### src/rtl/memory_axil_lsu.sv
// Load/store unit: one CPU memory request becomes one AXI4-Lite master transaction,
// with byte-lane steering, sign extension, misalignment/response errors and a watchdog.
module memory_axil_lsu #(
    parameter int unsigned ADDR_WIDTH     = 16,
    parameter int unsigned TIMEOUT_CYCLES = 256
) (
    input  logic                  i_Clock,
    input  logic                  i_Reset,

    input  logic                  i_Request,
    input  logic [3:0]            i_Load_Store_Type,
    input  logic [31:0]           i_Addr,
    input  logic [31:0]           i_Data,
    output logic [31:0]           o_Data,
    output logic                  o_Done,
    output logic                  o_Error,
    output logic                  o_Busy,
    output logic [2:0]            o_State,

    output logic [ADDR_WIDTH-1:0] m_axil_araddr,
    output logic                  m_axil_arvalid,
    input  logic                  m_axil_arready,
    input  logic [31:0]           m_axil_rdata,
    input  logic [1:0]            m_axil_rresp,
    input  logic                  m_axil_rvalid,
    output logic                  m_axil_rready,

    output logic [ADDR_WIDTH-1:0] m_axil_awaddr,
    output logic                  m_axil_awvalid,
    input  logic                  m_axil_awready,
    output logic [31:0]           m_axil_wdata,
    output logic [3:0]            m_axil_wstrb,
    output logic                  m_axil_wvalid,
    input  logic                  m_axil_wready,
    input  logic [1:0]            m_axil_bresp,
    input  logic                  m_axil_bvalid,
    output logic                  m_axil_bready
);

    localparam int unsigned XLEN         = 32;
    localparam int unsigned LS_SEL_WIDTH = 3;

    localparam logic [LS_SEL_WIDTH:0] LS_TYPE_LOAD_WORD          = 4'd0;
    localparam logic [LS_SEL_WIDTH:0] LS_TYPE_LOAD_HALF          = 4'd1;
    localparam logic [LS_SEL_WIDTH:0] LS_TYPE_LOAD_HALF_UNSIGNED = 4'd2;
    localparam logic [LS_SEL_WIDTH:0] LS_TYPE_LOAD_BYTE          = 4'd3;
    localparam logic [LS_SEL_WIDTH:0] LS_TYPE_LOAD_BYTE_UNSIGNED = 4'd4;
    localparam logic [LS_SEL_WIDTH:0] LS_TYPE_STORE_WORD         = 4'd5;
    localparam logic [LS_SEL_WIDTH:0] LS_TYPE_STORE_HALF         = 4'd6;
    localparam logic [LS_SEL_WIDTH:0] LS_TYPE_STORE_BYTE         = 4'd7;

    typedef enum logic [2:0] {
        StIdle         = 3'd0,
        StReadSubmit   = 3'd1,
        StReadAwait    = 3'd2,
        StReadSuccess  = 3'd3,
        StWriteSubmit  = 3'd4,
        StWriteAwait   = 3'd5,
        StWriteSuccess = 3'd6,
        StFault        = 3'd7
    } state_e;

    state_e state_q, state_d;

    logic [LS_SEL_WIDTH:0] type_q;
    logic [1:0]            addr_lo_q;
    logic                  aw_done_q;
    logic                  w_done_q;
    logic                  err_q;
    logic [31:0]           wdog_q;

    logic        req_load, req_store, req_half, req_word;
    logic        misaligned, accept;
    logic        aw_hs, w_hs, timeout;
    logic [31:0] store_wdata;
    logic [3:0]  store_wstrb;
    logic [31:0] lane, load_result;
    logic [ADDR_WIDTH-1:0] bus_addr;

    if (ADDR_WIDTH < XLEN) begin : g_addr_hi
        logic unused_addr_hi;
        assign unused_addr_hi = ^i_Addr[XLEN-1:ADDR_WIDTH];
    end

    // Request decode
    always_comb begin
        req_load  = 1'b0;
        req_store = 1'b0;
        req_half  = 1'b0;
        req_word  = 1'b0;
        case (i_Load_Store_Type)
            LS_TYPE_LOAD_WORD:          begin req_load  = 1'b1; req_word = 1'b1; end
            LS_TYPE_LOAD_HALF:          begin req_load  = 1'b1; req_half = 1'b1; end
            LS_TYPE_LOAD_HALF_UNSIGNED: begin req_load  = 1'b1; req_half = 1'b1; end
            LS_TYPE_LOAD_BYTE:          req_load  = 1'b1;
            LS_TYPE_LOAD_BYTE_UNSIGNED: req_load  = 1'b1;
            LS_TYPE_STORE_WORD:         begin req_store = 1'b1; req_word = 1'b1; end
            LS_TYPE_STORE_HALF:         begin req_store = 1'b1; req_half = 1'b1; end
            LS_TYPE_STORE_BYTE:         req_store = 1'b1;
            default: ;
        endcase
    end

    assign misaligned = (req_half && i_Addr[0]) || (req_word && (i_Addr[1:0] != 2'b00));
    assign accept     = (state_q == StIdle) && i_Request && (req_load || req_store) && !misaligned;
    assign bus_addr   = {i_Addr[ADDR_WIDTH-1:2], 2'b00};

    // Store lane replication and strobes
    always_comb begin
        store_wdata = i_Data;
        store_wstrb = 4'b1111;
        if (i_Load_Store_Type == LS_TYPE_STORE_BYTE) begin
            store_wdata = {4{i_Data[7:0]}};
            store_wstrb = 4'b0001 << i_Addr[1:0];
        end else if (i_Load_Store_Type == LS_TYPE_STORE_HALF) begin
            store_wdata = {2{i_Data[15:0]}};
            store_wstrb = 4'b0011 << {i_Addr[1], 1'b0};
        end
    end

    // Load lane extraction and extension
    assign lane = m_axil_rdata >> {addr_lo_q, 3'b000};

    always_comb begin
        load_result = lane;
        case (type_q)
            LS_TYPE_LOAD_HALF:          load_result = {{16{lane[15]}}, lane[15:0]};
            LS_TYPE_LOAD_HALF_UNSIGNED: load_result = {16'h0000, lane[15:0]};
            LS_TYPE_LOAD_BYTE:          load_result = {{24{lane[7]}}, lane[7:0]};
            LS_TYPE_LOAD_BYTE_UNSIGNED: load_result = {24'h000000, lane[7:0]};
            default: ;
        endcase
    end

    assign aw_hs   = m_axil_awvalid && m_axil_awready;
    assign w_hs    = m_axil_wvalid && m_axil_wready;
    assign timeout = (TIMEOUT_CYCLES != 0) && (wdog_q == 32'(TIMEOUT_CYCLES - 1));

    // State register
    always_ff @(posedge i_Clock) begin
        if (i_Reset) begin
            state_q <= StIdle;
        end else begin
            state_q <= state_d;
        end
    end

    // Next-state logic
    always_comb begin
        state_d = state_q;
        case (state_q)
            StIdle: begin
                if (i_Request && (req_load || req_store)) begin
                    if (misaligned)     state_d = StFault;
                    else if (req_load)  state_d = StReadSubmit;
                    else                state_d = StWriteSubmit;
                end
            end
            StReadSubmit: begin
                if (m_axil_arready) state_d = StReadAwait;
                else if (timeout)   state_d = StFault;
            end
            StReadAwait: begin
                if (m_axil_rvalid) state_d = StReadSuccess;
                else if (timeout)  state_d = StFault;
            end
            StWriteSubmit: begin
                if ((aw_done_q || aw_hs) && (w_done_q || w_hs)) state_d = StWriteAwait;
                else if (timeout)                               state_d = StFault;
            end
            StWriteAwait: begin
                if (m_axil_bvalid) state_d = StWriteSuccess;
                else if (timeout)  state_d = StFault;
            end
            default: state_d = StIdle;
        endcase
    end

    // Outputs depend only on state and flags, never on AXI inputs
    always_comb begin
        m_axil_arvalid = 1'b0;
        m_axil_rready  = 1'b0;
        m_axil_awvalid = 1'b0;
        m_axil_wvalid  = 1'b0;
        m_axil_bready  = 1'b0;
        o_Done         = 1'b0;
        o_Error        = 1'b0;
        case (state_q)
            StIdle:         o_Done = i_Request && !req_load && !req_store;
            StReadSubmit:   m_axil_arvalid = 1'b1;
            StReadAwait:    m_axil_rready  = 1'b1;
            StReadSuccess:  begin o_Done = 1'b1; o_Error = err_q; end
            StWriteSubmit:  begin
                m_axil_awvalid = !aw_done_q;
                m_axil_wvalid  = !w_done_q;
            end
            StWriteAwait:   m_axil_bready  = 1'b1;
            StWriteSuccess: begin o_Done = 1'b1; o_Error = err_q; end
            StFault:        begin o_Done = 1'b1; o_Error = 1'b1; end
            default: ;
        endcase
        o_Busy  = (state_q != StIdle);
        o_State = state_q;
    end

    // Datapath, handshake flags and watchdog
    always_ff @(posedge i_Clock) begin
        if (i_Reset) begin
            type_q        <= '0;
            addr_lo_q     <= 2'b00;
            aw_done_q     <= 1'b0;
            w_done_q      <= 1'b0;
            err_q         <= 1'b0;
            wdog_q        <= 32'd0;
            o_Data        <= 32'd0;
            m_axil_araddr <= '0;
            m_axil_awaddr <= '0;
            m_axil_wdata  <= 32'd0;
            m_axil_wstrb  <= 4'b0000;
        end else begin
            if (accept) begin
                type_q    <= i_Load_Store_Type;
                addr_lo_q <= i_Addr[1:0];
                aw_done_q <= 1'b0;
                w_done_q  <= 1'b0;
                err_q     <= 1'b0;
                if (req_load) begin
                    m_axil_araddr <= bus_addr;
                end else begin
                    m_axil_awaddr <= bus_addr;
                    m_axil_wdata  <= store_wdata;
                    m_axil_wstrb  <= store_wstrb;
                end
            end

            if (state_q == StWriteSubmit) begin
                if (aw_hs) aw_done_q <= 1'b1;
                if (w_hs)  w_done_q  <= 1'b1;
            end

            if ((state_q == StReadAwait) && m_axil_rvalid) begin
                o_Data <= load_result;
                err_q  <= (m_axil_rresp != 2'b00);
            end

            if ((state_q == StWriteAwait) && m_axil_bvalid) begin
                err_q <= (m_axil_bresp != 2'b00);
            end

            // Counter restarts on every state change and runs only while waiting on the bus
            if (state_d != state_q) begin
                wdog_q <= 32'd0;
            end else if ((state_q == StReadSubmit) || (state_q == StReadAwait) ||
                         (state_q == StWriteSubmit) || (state_q == StWriteAwait)) begin
                wdog_q <= wdog_q + 32'd1;
            end
        end
    end

endmodule

### config.mk
export PLATFORM = asap7
export DESIGN_NAME = memory_axil_lsu
export DESIGN_NICKNAME = d
export VERILOG_FILES = /design/src/rtl/memory_axil_lsu.sv
export SDC_FILE = /design/constraint.sdc
export NUM_CORES = 1
export LEC_CHECK = 0
export BUFFER_PORTS_ARGS = -buffer_cell BUFx2_ASAP7_75t_R
export CAP_MARGIN = 30
export CELL_PAD_IN_SITES_DETAIL_PLACEMENT = 1
export CELL_PAD_IN_SITES_GLOBAL_PLACEMENT = 2
export CORE_MARGIN = 1
export CORE_UTILIZATION = 36
export CORNER = BC
export DETAILED_ROUTE_END_ITERATION = 16
export PLACE_DENSITY_LB_ADDON = 0.1
export SETUP_SLACK_MARGIN = 40.0
export SKIP_LAST_GASP = 1
export SYNTH_ARGS = -nofsm -noshare
export SYNTH_HDL_FRONTEND = slang
export SYNTH_SLANG_ARGS = --single-unit
### constraint.sdc
# times in ps, capacitances in fF
create_clock -name i_Clock -period 490 [get_ports i_Clock]
set_clock_uncertainty 10 [all_clocks]
set_input_delay 73.5 -clock i_Clock [delete_from_list [all_inputs] [get_ports i_Clock]]
set_output_delay 73.5 -clock i_Clock [all_outputs]
set_load 2 [all_outputs]
# --- After elaboration in Yosys (flattened, before gate mapping) ---
# Index checks and enable logic that the tools add are counted.
totals:
  register_bits: 140
  inputBits: 112
  output_inout_bits: 111
  elab_cells: 112
op_classes:
  addsub: 1
  n_eq_ne: 20
  n_shift: 3
  n_mux: 34
  bitwise: 1
  reduce_logical: 41
ops:
  columns: ["op", "n"]
  rows:
  - ["32-bit one-hot mux with 4 select lines", 1]
  - ["32-bit two-way mux", 2]
  - ["32-bit by 1-bit adder with 32-bit output (second input constant)", 1]
  - ["32-bit by 8-bit equality test with 1-bit output (second input constant)", 1]
  - ["32-bit by 5-bit right shift with 32-bit output", 1]
  - ["3-bit two-way mux", 8]
  - ["4-bit by 3-bit equality test with 1-bit output (second input constant)", 5]
  - ["1-bit two-way mux", 18]
  - ["4-bit by 2-bit equality test with 1-bit output (second input constant)", 4]
  - ["3-bit one-hot mux with 5 select lines", 1]
  - ["1-bit logical AND", 13]
  - ["3-bit equality test (second input constant)", 4]
  - ["3-bit OR reduction", 3]
  - ["4-bit by 1-bit equality test with 1-bit output (second input constant)", 2]
  - ["4-bit two-way mux", 2]
  - ["1-bit logical OR", 7]
  - ["3-bit by 2-bit equality test with 1-bit output (second input constant)", 2]
  - ["2-bit nonzero test", 3]
  - ["3-bit nonzero test", 2]
  - ["2-bit OR reduction", 3]
  - ["1-bit logical NOT", 5]
  - ["5-bit OR reduction", 1]
  - ["4-bit logical NOT", 1]
  - ["1-bit one-hot mux with 2 select lines", 2]
  - ["7 further kinds", 8]

# --- Longest topological paths before layout ---
# Gate-level depths: netlist of the first run.
logic_depth:
  depth_word: 10
  mapped_depth: 9
  ltp_nobuf: 7

# --- Worst setup path before layout of the first run ---
# Ideal clock, no wire load.
synth_timing:
  path_kind: "reg-to-reg"
  start: "reg wdog_q[0]"
  end: "reg wdog_q[3]"
  setup_time_ps: 10.1
  t_arrival_ps: 270.2
  t_required_ps: 469.9
  slack_ps: 199.7
  stages_incl_launch_ff: 8
  n_path_buf: 0
  synth_period_minus_slack_ps: 290.3
  cell_sequence: "DFFHQNx1 -> OR4x1 -> OR5x1 -> OR4x1 -> OA211x2 -> OR3x1 -> OA221x2 -> OA211x2"
synth_via:
  elab_chain_len: 6
  word_cells_on_any_way: 10
  classes_between: "add/sub: 1; eq/ne: 2; mux: 6; reduce/logical: 1"
synth_lines:
  columns: ["element", "line", "rtl"]
  rows:
  - ["start: declaration", "70", "logic [31:0] wdog_q;"]
  - ["start signal: assignment", "255", "wdog_q <= wdog_q + 32'd1;"]
  - ["32-bit by 8-bit equality test with 1-bit output", "137", "assign timeout = (TIMEOUT_CYCLES != 0) && (wdog_q == 32'(TIMEOUT_CYCLES - 1));"]
  - ["3-bit two-way mux", null, null]
  - ["3-bit two-way mux (on tied branches)", null, null]
  - ["3-bit one-hot mux with 5 select lines", "151", "case (state_q)"]
  - ["3-bit inequality test", "251", "if (state_d != state_q) begin"]
  - ["2-bit OR reduction (no source line)", null, null]
# Several ways; a longest one is shown, not always the timed one.
# A chain may end at the register's enable or synchronous reset.

# --- Worst setup path in the final report of the first run ---
# Ends and elaborated chain as after synthesis.

==> results of run 1 <==
## cell families (layout without fill, tap and decap cells)
logic type | Yosys count | after routing | share of synthesized area, %
buffers and inverters | 192 | 371 | 9.90
AOI/OAI and AO/OA | 210 | 210 | 24.0
adders and majority gates | 1 | 1 | 0.125
and+or+nand+nor | 276 | 276 | 23.5
xor gates and xnor gates | 24 | 24 | 3.66
DFF | 140 | 140 | 38.8
other | 1 | 4 | 0.0416
## power by group
| group | leakage [nW] | switching (mW) | total, mW | internal [mW] |
|---|---|---|---|---|
| Sequential | 23.0 | 0.00829 | 0.461 | 0.452 |
| Combinational | 50.8 | 0.0926 | 0.173 | 0.0802 |
| Clock | 5.14 | 0.195 | 0.476 | 0.281 |
| Total | 79.0 | 0.296 | 1.11 | 0.814 |
## per-layer routing
layer  vias to the layer above  global-route usage (%)  share of wire (%)
M7                           -                       0                  0
M6                           0                       0                  0
M5                           2                    2.93                4.5
M4                         131                    4.79                9.9
M3                         366                    15.9                 45
M2                        4314                    19.2                 40
M1                        3219                       -                  -
## synth_stat cells (all sizes together), types with 2 or more instances
cell type	count	area share [%]
AND2	60	5.0
OR2	6	0.50
AND3	35	2.9
AOI21	4	0.44
OR4	13	1.3
AOI221	16	3.1
AO221	8	1.1
XNOR2	4	0.61
AO32	2	0.22
OA21	16	1.6
AO22	9	1.1
NAND2	58	4.8
OAI21	10	1.1
OR3	69	5.7
AND4	7	0.68
OA211	79	8.8
BUF	62	4.5
DFFHQN	140	39
AO21	54	4.5
OA31	2	0.42
OR5	8	0.89
XOR2	20	3.0
AOI211	9	1.5
INV	130	5.4
NOR2	19	1.6
## state kept, by name, indices dropped and copies added (netlist names)
signal,flops
err_q,1
o_State,3
m_axil_wdata,32
addr_lo_q,2
type_q,4
m_axil_awaddr,14
o_Data,32
m_axil_wstrb,4
m_axil_araddr,14
aw_done_q,1
wdog_q,32
w_done_q,1
## worst paths after layout
check,endpoint,startpoint,slack [ps]
setup / recovery,wdog_q[3]$_SDFFE_PP0P_,wdog_q[0]$_SDFFE_PP0P_,146
hold / removal,m_axil_araddr[10]$_SDFFE_PP0P_,i_Addr[10],19
setup reg to reg,wdog_q[3]$_SDFFE_PP0P_,wdog_q[0]$_SDFFE_PP0P_,146
hold reg to reg,type_q[3]$_SDFFE_PP0P_,type_q[3]$_SDFFE_PP0P_,30
## area by class of cell
class	instances	share of cell area, %
Clock inverter	9	0.848
Multi-Input combinational cell	511	43.0
Clock buffer	23	3.74
Tap cell	126	2.93
Tie cell	4	0.139
Sequential cell	140	32.5
Inverter	130	4.53
Timing Repair Buffer	209	12.3
## metrics by stage
step | utilization [%] | hold WS, ps | cells
2_1_floorplan | - | 28.0 | 847
3_3_place_gp | 41.2 | 30.2 | 1120
3_5_place_dp | 41.2 | 30.0 | 1120
4_1_cts | 43.2 | 17.5 | 1152
5_1_grt | 43.2 | 16.2 | 1152
6_report | 43.2 | 19.5 | 1152
## worst register-to-register path, stage by stage, from the launching register on
cell and delay, ps:
DFFHQNx1 47, OR4x1 38, OR5x1 51, OR4x1 39, OA211x2 31, OR3x1 24
OA221x2 49, OA211x2 54
==> results.ini, run 1 <==
[synth]
synth_cell_type_count = 30
syn-cell-area_sq_um = 105
seq_area_frac_synth_pct = 38.8
ys_ff_latch = 140
synth_cells = 844
synthArstFlopShare_pct = 0
yosys_warnings = 1
synth-main-ff-cell = DFFHQNx1
syn_avg_cell_area_sq_um = 0.125

[worst_setup_path]
cpMaxStageDelayCell = OR5x1
path_depth = 7
crit_buf_inv = 0
crit_family = simple AND/OR/NAND/NOR gates
critPathRequiredTime_ps = 542
cp.arrival_ps = 396
path_max_fanout = 32
slowest_delay_ps = 51
r2r_cells = 7
path_cells = OR4x1, OR5x1, OR4x1, OA211x2, OR3x1, OA221x2, OA211x2
worstSetupStartpointType = flip-flop
endpoint_kind = flip-flop
worstSetupPathType = flip-flop to flip-flop

[pwr]
p_per_area_mw_per_mm2 = 8840
p_leak_nw = 79.0
p_total_mw = 1.11
peakVddDrop_mv = 2.51

[routing]
drt_iter0_markers = 185
m3_length_um = 1180
m2Wirelength_um = 1050
drc_errors = 0
final_antenna_net_count = 0
vias = 8032
drt_wl_total_um = 2610
first_pass_iters = 4
wire_per_inst_um = 2.26
wl_m4_um = 258
vias_per_cell = 6.97

[sta]
rsz0062_at_grt = no
slew_headroom_pct = 47.4
worst_slew_pin_slew_ps = 168
fin_tns_setup_ps = 0
final-setup-viol-count = 0
drv_slew = 0
period_share_pct = 70.1
timing_hold_violations_final = 0
min_period_ps = 344
final.setup.worst_slack_ps = 146
fmax_ghz = 2.91

[grt]
overflow = 0
grt_pass1_vias = 7800
grt_pass1_wl_um = 4030
grt_max_degree = 70
track_usage_pct = 8.70

[clock_network]
path_clk_slew_ps = 14
clk_path_buf_depth = 2
cts_resized = 0
cts_setup_buffers = 0
cts_buffers = 17
clkSinkCount = 140
cts_hold_buf = 0
cts_tree = built
insertion_delay_ps = 64
htree_levels = 4
cts_root_buffer = BUFx4

[die]
die_h_um = 19.1
fp.dieW_um = 19.1
die_area_sq_um = 365
core-area_sq_um = 290
num_rows = 63
start_util_pct = 36.3
ioPinCount = 223

[cells_and_area]
fin_area_sq_um = 125
fillers = 1935
syn_to_final_growth_pct = 19.2
layout_commonest_cell = BUFx2
diodes = 0
drive_gt1_share_pct = 41.9
regArea_sq_um = 40.8
layout_common_cells = BUFx2 (203), DFFHQNx1 (140), INVx1 (130), OA211x2 (79), OR3x1 (69)
multiInputGateArea_sq_um = 54.0
nNetsFinal = 1125

[flow_run]
timing.max_cap.violations = 0

[run_status]
status = completed

[placement]
portBuffers = 202
placed_area_sq_um = 120
dp_hpwl_um = 1870
place_ws_ps = 137
gp_congestion = 0.533

[hold_path]
hold_path_class = input pin to flip-flop
whs_path_depth = 2

Power figures use the tool's default switching activity.
==> run 2: changes to the inputs <==
--- a/config.mk
+++ b/config.mk
@@ -5,12 +5,13 @@
 export SDC_FILE = /design/constraint.sdc
 export NUM_CORES = 1
 export LEC_CHECK = 0
+export ABC_AREA = 1
 export BUFFER_PORTS_ARGS = -buffer_cell BUFx2_ASAP7_75t_R
 export CAP_MARGIN = 30
 export CELL_PAD_IN_SITES_DETAIL_PLACEMENT = 1
 export CELL_PAD_IN_SITES_GLOBAL_PLACEMENT = 2
 export CORE_MARGIN = 1
-export CORE_UTILIZATION = 36
+export CORE_UTILIZATION = 34
 export CORNER = BC
 export DETAILED_ROUTE_END_ITERATION = 16
 export PLACE_DENSITY_LB_ADDON = 0.1
==> constraint.sdc (replaced) <==
# times in ps, capacitances in fF
create_clock -name i_Clock -period 320 [get_ports i_Clock]
set_clock_uncertainty 10 [all_clocks]
set_input_delay 48 -clock i_Clock [delete_from_list [all_inputs] [get_ports i_Clock]]
set_output_delay 48 -clock i_Clock [all_outputs]
set_load 2 [all_outputs]
==> results.ini, run 2 <==
[pwr]
seqPwrFrac_pct = 37.6
comb_power_share_pct = 19.4
power_frac_clock_pct = 43.0
p_per_area_mw_per_mm2 = 13200
p_int_mw = 1.35
peakVddDrop_mv = 4.20
p_leak_nw = 92.5
switchingPower_uw = 531
netSwitchingFraction_pct = 28.3

[worst_setup_path]
endpoint_kind = flip-flop
worstSetupPathType = flip-flop to flip-flop
crit_buf_inv = 2
cp.arrival_ps = 320
worstSetupStartpointType = flip-flop
slowest_delay_ps = 52
crit_top_cell = OAI21x1
path_cells = BUFx3, NOR2x1, AND3x1, NOR2x2, NAND2x1, OAI21x1, OAI21x1, OAI21x1, NAND3x2, BUFx6f, NOR2x2
critPathRequiredTime_ps = 370
path_max_fanout = 16
crit_family = simple AND/OR/NAND/NOR gates
cpMaxStageDelayCell = DFFHQNx2

[clock_network]
cts_root_buffer = BUFx4
cts_buffers = 17
path_clk_slew_ps = 14
clk_path_buf_depth = 2
cts_tree = built
insertion_delay_ps = 64
clkSinkCount = 140
htree_levels = 4

[cells_and_area]
final_util_pct = 41.9
diodes = 0
drive_gt1_share_pct = 44.9
fillers = 2259
fin_area_sq_um = 143
layout_commonest_cell = BUFx2
regArea_sq_um = 40.9
layout_common_cells = BUFx2 (237), INVx1 (178), DFFHQNx1 (138), NAND2x1 (132), OA21x2 (88)
top_regs = m_axil_wdata x32, o_Data x32, wdog_q x32
nNetsFinal = 1305
multiInputGateArea_sq_um = 63.8
syn_to_final_growth_pct = 21.3

[routing]
wire_per_inst_um = 2.12
drt_iter0_markers = 126
final_antenna_net_count = 0
first_pass_iters = 4
vias = 8651
vias_per_cell = 6.45
drt_wl_total_um = 2840
drc_errors = 0

[synth]
yosys_warnings = 1
synth_top_area_cell = DFFHQNx1
synth_cells = 974
ys_ff_latch = 140
synth-main-ff-cell = DFFHQNx1
synthArstFlopShare_pct = 0
seq_area_frac_synth_pct = 34.7
synth_cell_type_count = 34
synth_area_leaders = DFFHQNx1 (35%), NAND2x1 (9.9%), OA21x2 (7.6%), INVx1 (6.6%), OA211x2 (6.2%)
syn_avg_cell_area_sq_um = 0.121
post-synth-top-count-cell = INVx1
synth.top_cells.by_count = INVx1 (179), DFFHQNx1 (140), NAND2x1 (133)
syn-cell-area_sq_um = 118
synth_top_area_share_pct = 34.7

[sta]
fmax_ghz = 3.71
slew_headroom_pct = 63.0
period_share_pct = 84.3
fin_tns_setup_ps = 0
min_period_ps = 270
worst_slew_pin_slew_ps = 119
rsz0062_at_grt = no
hold_ws_ps = 4.72
final-setup-viol-count = 0
timing_hold_violations_final = 0
drv_slew = 0

[flow_run]
timing.max_cap.violations = 0

[placement]
placed_area_sq_um = 133
portBuffers = 202
gp_congestion = 0.544
dp_hpwl_um = 2130

[grt]
overflow = 0
grt_pass1_wl_um = 4460
grt_pass1_vias = 8685
track_usage_pct = 8.19
grt_max_degree = 52

[hold_path]
hold_path_class = input pin to flip-flop

[die]
core-area_sq_um = 341
start_util_pct = 34.5
fp.dieW_um = 20.6
die_h_um = 20.6
die_area_sq_um = 425
ioPinCount = 223
num_rows = 68

[run_status]
status = completed

## run 2: cell types whose count changed in the layout (fill, tap and decap cells not counted), moves of 16 or more
cell     previous run  this run
NOR2x1             19        61
OA21x2             16        88
NOR2x2              0        32
OA211x2            79        63
AND2x2             60        21
NAND2x1            58       132
OR3x1              69         1
AO21x1             54        28
BUFx2             203       237
INVx1             130       178
## run 2: area by class of cell
class	count	share of cell area [%]
Clock inverter	9	0.990
Multi-Input combinational cell	590	44.6
Inverter	183	5.68
Sequential cell	140	28.6
Timing Repair Buffer	257	13.5
Tap cell	136	2.78
Clock buffer	23	3.65
Tie cell	4	0.122
## run 2: power groups by stage
stage	clock network [mW]	registers (mW)	logic [mW]
2_1_floorplan	0	0.728	0.285
3_3_place_gp	0	0.730	0.356
3_5_place_dp	0	0.730	0.356
4_1_cts	0.820	0.709	0.366
5_1_grt	0.842	0.708	0.385
6_report	0.808	0.708	0.365
## run 2: per-layer routing
metal | track usage, % | vias up | wire length (um)
M5 | 2.36 | 0 | 102
M7 | 0 | - | 0
M2 | 18.1 | 4611 | 1220
M6 | 0 | 0 | 0
M1 | - | 3584 | -
M3 | 14.9 | 352 | 1230
M4 | 5.03 | 104 | 286
## run 2: stage by stage
| stage | setup WS, ps | power, mW | std cells |
|---|---|---|---|
| after floorplan | 67.7 | 1.01 | 977 |
| final | 50.2 | 1.88 | 1342 |
| after global placement | 39.3 | 1.09 | 1273 |
| after global routing | 39.9 | 1.94 | 1342 |
| after detailed placement | 36.3 | 1.09 | 1273 |
| after CTS | 45.2 | 1.89 | 1336 |
## run 2: path summary, 6_finish.rpt
kind	slack (ps)	start	end	cells after the start
max	50	o_State[2]$_SDFF_PP0_	wdog_q[13]$_SDFFE_PP0P_	11
min	5	m_axil_rdata[0]	o_Data[0]$_SDFFE_PP0P_	3
max reg2reg	50	o_State[2]$_SDFF_PP0_	wdog_q[13]$_SDFFE_PP0P_	11
min reg2reg	33	o_Data[12]$_SDFFE_PP0P_	o_Data[12]$_SDFFE_PP0P_	1
## run 2: repair_timing
item,in CTS,in global routing
hold buffers,31,3
hold endpoints to repair,17,3
gates cloned,0,0
setup endpoints to repair,29,29
resized for setup,1,2
setup buffers,0,3
pin swaps,0,0
## run 2: logic make-up (layout without fill, tap and decap cells)
kind of cell	after synthesis	count (layout)	share of synthesized area, %
AO/OA/AOI/OAI	239	239	23.7
flip-flops	140	140	34.7
other	1	4	0.0371
XOR/XNOR	25	25	3.40
buffers and inverters	243	472	11.2
AND/OR/NAND/NOR	326	326	27.0
## run 2: worst register-to-register path: stages (launching register included)
cell	delay, ps
DFFHQNx2	52
BUFx3	20
NOR2x1	22
AND3x1	33
NOR2x2	14
NAND2x1	13
OAI21x1	9
OAI21x1	13
OAI21x1	13
NAND3x2	17
BUFx6f	25
NOR2x2	26
==> run 3: changes to the inputs <==
--- a/config.mk
+++ b/config.mk
@@ -5,13 +5,13 @@
 export SDC_FILE = /design/constraint.sdc
 export NUM_CORES = 1
 export LEC_CHECK = 0
-export ABC_AREA = 1
+export ABC_AREA = 0
 export BUFFER_PORTS_ARGS = -buffer_cell BUFx2_ASAP7_75t_R
 export CAP_MARGIN = 30
 export CELL_PAD_IN_SITES_DETAIL_PLACEMENT = 1
 export CELL_PAD_IN_SITES_GLOBAL_PLACEMENT = 2
 export CORE_MARGIN = 1
-export CORE_UTILIZATION = 34
+export CORE_UTILIZATION = 30
 export CORNER = BC
 export DETAILED_ROUTE_END_ITERATION = 16
 export PLACE_DENSITY_LB_ADDON = 0.1
==> constraint.sdc (replaced) <==
# times in ps, capacitances in fF
create_clock -name i_Clock -period 226 [get_ports i_Clock]
set_clock_uncertainty 10 [all_clocks]
set_input_delay 33.9 -clock i_Clock [delete_from_list [all_inputs] [get_ports i_Clock]]
set_output_delay 33.9 -clock i_Clock [all_outputs]
set_load 2 [all_outputs]
==> results.ini, run 3 (synthesized netlist as in run 1, its figures left out) <==
[run_status]
status = complete, but fails checks
violations = negative setup slack

[sta]
rsz0062_at_grt = yes
fmax_ghz = 3.73
hold_ws_ps = 3.91
min_period_ps = 268
timing_hold_violations_final = 0
slew_headroom_pct = 63.4
final.setup.worst_slack_ps = -42.1
drv_slew = 0
worst_slew_pin_slew_ps = 117
period_share_pct = 119
final-setup-viol-count = 81

[clock_network]
clkSinkCount = 140
insertion_delay_ps = 64
clk_path_buf_depth = 2
cts_buffers = 17
cts_tree = built
path_clk_slew_ps = 13
htree_levels = 4
cts_root_buffer = BUFx4

[cells_and_area]
drive_gt1_share_pct = 54.6
layout_commonest_cell = BUFx2
top_regs = m_axil_wdata x32, o_Data x32, wdog_q x32
nNetsFinal = 1340
diodes = 0
layout_common_cells = BUFx2 (260), DFFHQNx1 (139), INVx1 (124), BUFx3 (106), OA211x2 (79)
final_util_pct = 43.4
fillers = 2298
syn_to_final_growth_pct = 43.4

[die]
die_area_sq_um = 430
start_util_pct = 30.2
die_h_um = 20.7
fp.dieW_um = 20.7
num_rows = 69
ioPinCount = 223
core-area_sq_um = 348

[pwr]
p_per_area_mw_per_mm2 = 17400
p_total_mw = 2.63
p_leak_nw = 111
peakVddDrop_mv = 7.51

[grt]
grt_pass1_wl_um = 4670
track_usage_pct = 8.65
overflow = 0
grt_pass1_vias = 8963
grt_max_degree = 70

[routing]
first_pass_iters = 3
vias_per_cell = 6.49
wl_m4_um = 220
m2Wirelength_um = 1300
final_antenna_net_count = 0
m3_length_um = 1470
vias = 8954
wire_per_inst_um = 2.24
drt_wl_total_um = 3090
drt_iter0_markers = 133
drc_errors = 0

[placement]
portBuffers = 202
dp_hpwl_um = 2170
gp_congestion = 0.541

[worst_setup_path]
critPathRequiredTime_ps = 273
cpMaxStageDelayCell = DFFHQNx1
worstSetupPathType = flip-flop to flip-flop
worstSetupStartpointType = flip-flop
path_max_fanout = 12
path_cells = OR4x1, OR5x1, OR4x1, BUFx3, AO21x1, AND4x1, OA221x2, BUFx6f, AND2x2
slowest_delay_ps = 39
cp.arrival_ps = 315
endpoint_kind = flip-flop
crit_top_cell = OR4x1

[flow_run]
timing.max_cap.violations = 0

[hold_path]
hold_path_class = input pin to flip-flop

[run 3: cell types whose count changed in the layout (fill, tap and decap cells not counted), moves of 42 or more]
cell	before	now
OR3x1	1	68
BUFx3	16	106
INVx1	178	124
OA21x2	88	16
NAND2x1	132	42
BUFx6f	5	47
NOR2x1	61	17
[run 3: cell type report]
| cell class | instances | area [sq um] | area share [%] |
|---|---|---|---|
| Multi-Input combinational cell | 514 | 57.2 | 37.9 |
| Clock buffer | 23 | 5.22 | 3.46 |
| Inverter | 130 | 5.80 | 3.84 |
| Tap cell | 138 | 4.02 | 2.67 |
| Sequential cell | 140 | 40.8 | 27.1 |
| Clock inverter | 9 | 0.802 | 0.531 |
| Timing Repair Buffer | 421 | 36.9 | 24.5 |
| Tie cell | 4 | 0.175 | 0.116 |
[run 3: report_power, final]
group / switching, mW / total [mW] / internal [mW]
clock network: 0.421 / 1.11 / 0.685
registers: 0.0174 / 0.998 / 0.981
logic: 0.245 / 0.523 / 0.279
[run 3: layer usage]
metal	share of wire, %	vias to the layer above	track usage (%)
M1	-	3653	-
M2	42	4844	18.9
M3	48	339	17.2
M4	7.1	118	3.88
M5	3.2	0	2.20
M6	0	0	0
M7	0	-	0
[run 3: critical path, delay by kind of cell, from the launching register on]
| kind | cells | cell delay (ps) |
|---|---|---|
| buffers and inverters | 2 | 36 |
| and+or+nand+nor | 5 | 123 |
| AOI/OAI and AO/OA | 2 | 50 |
| DFF | 1 | 39 |
[run 3: final timing paths]
check,start,end,slack (ps),depth (start not counted)
worst min register to register,m_axil_wstrb[0]$_SDFFE_PP0P_,m_axil_wstrb[0]$_SDFFE_PP0P_,30,1
worst min-delay path,m_axil_rdata[5],o_Data[5]$_SDFFE_PP0P_,4,5
worst max-delay path,wdog_q[3]$_SDFFE_PP0P_,wdog_q[20]$_SDFFE_PP0P_,-42,9
worst max register to register,wdog_q[3]$_SDFFE_PP0P_,wdog_q[20]$_SDFFE_PP0P_,-42,9
[run 3: metrics by stage]
step           worst slack (ps)  cell area (sq um)  instances  setup TNS, ps
2_1_floorplan             -58.7                107        847          -1837
3_3_place_gp              -38.8                131       1234          -1202
3_5_place_dp              -42.2                131       1234          -1308
4_1_cts                   -44.0                149       1365          -1435
5_1_grt                   -46.8                151       1379          -1872
6_report                  -42.1                151       1379          -1395
[run 3: repair_timing]
item                                    CTS  global route
cloned                                   13             1
pin swaps                                44            19
gates resized for setup                 104            21
hold endpoints to repair                 60             5
hold buffers                             62             5
setup buffers                            24             8
endpoints found under the setup margin  141           153
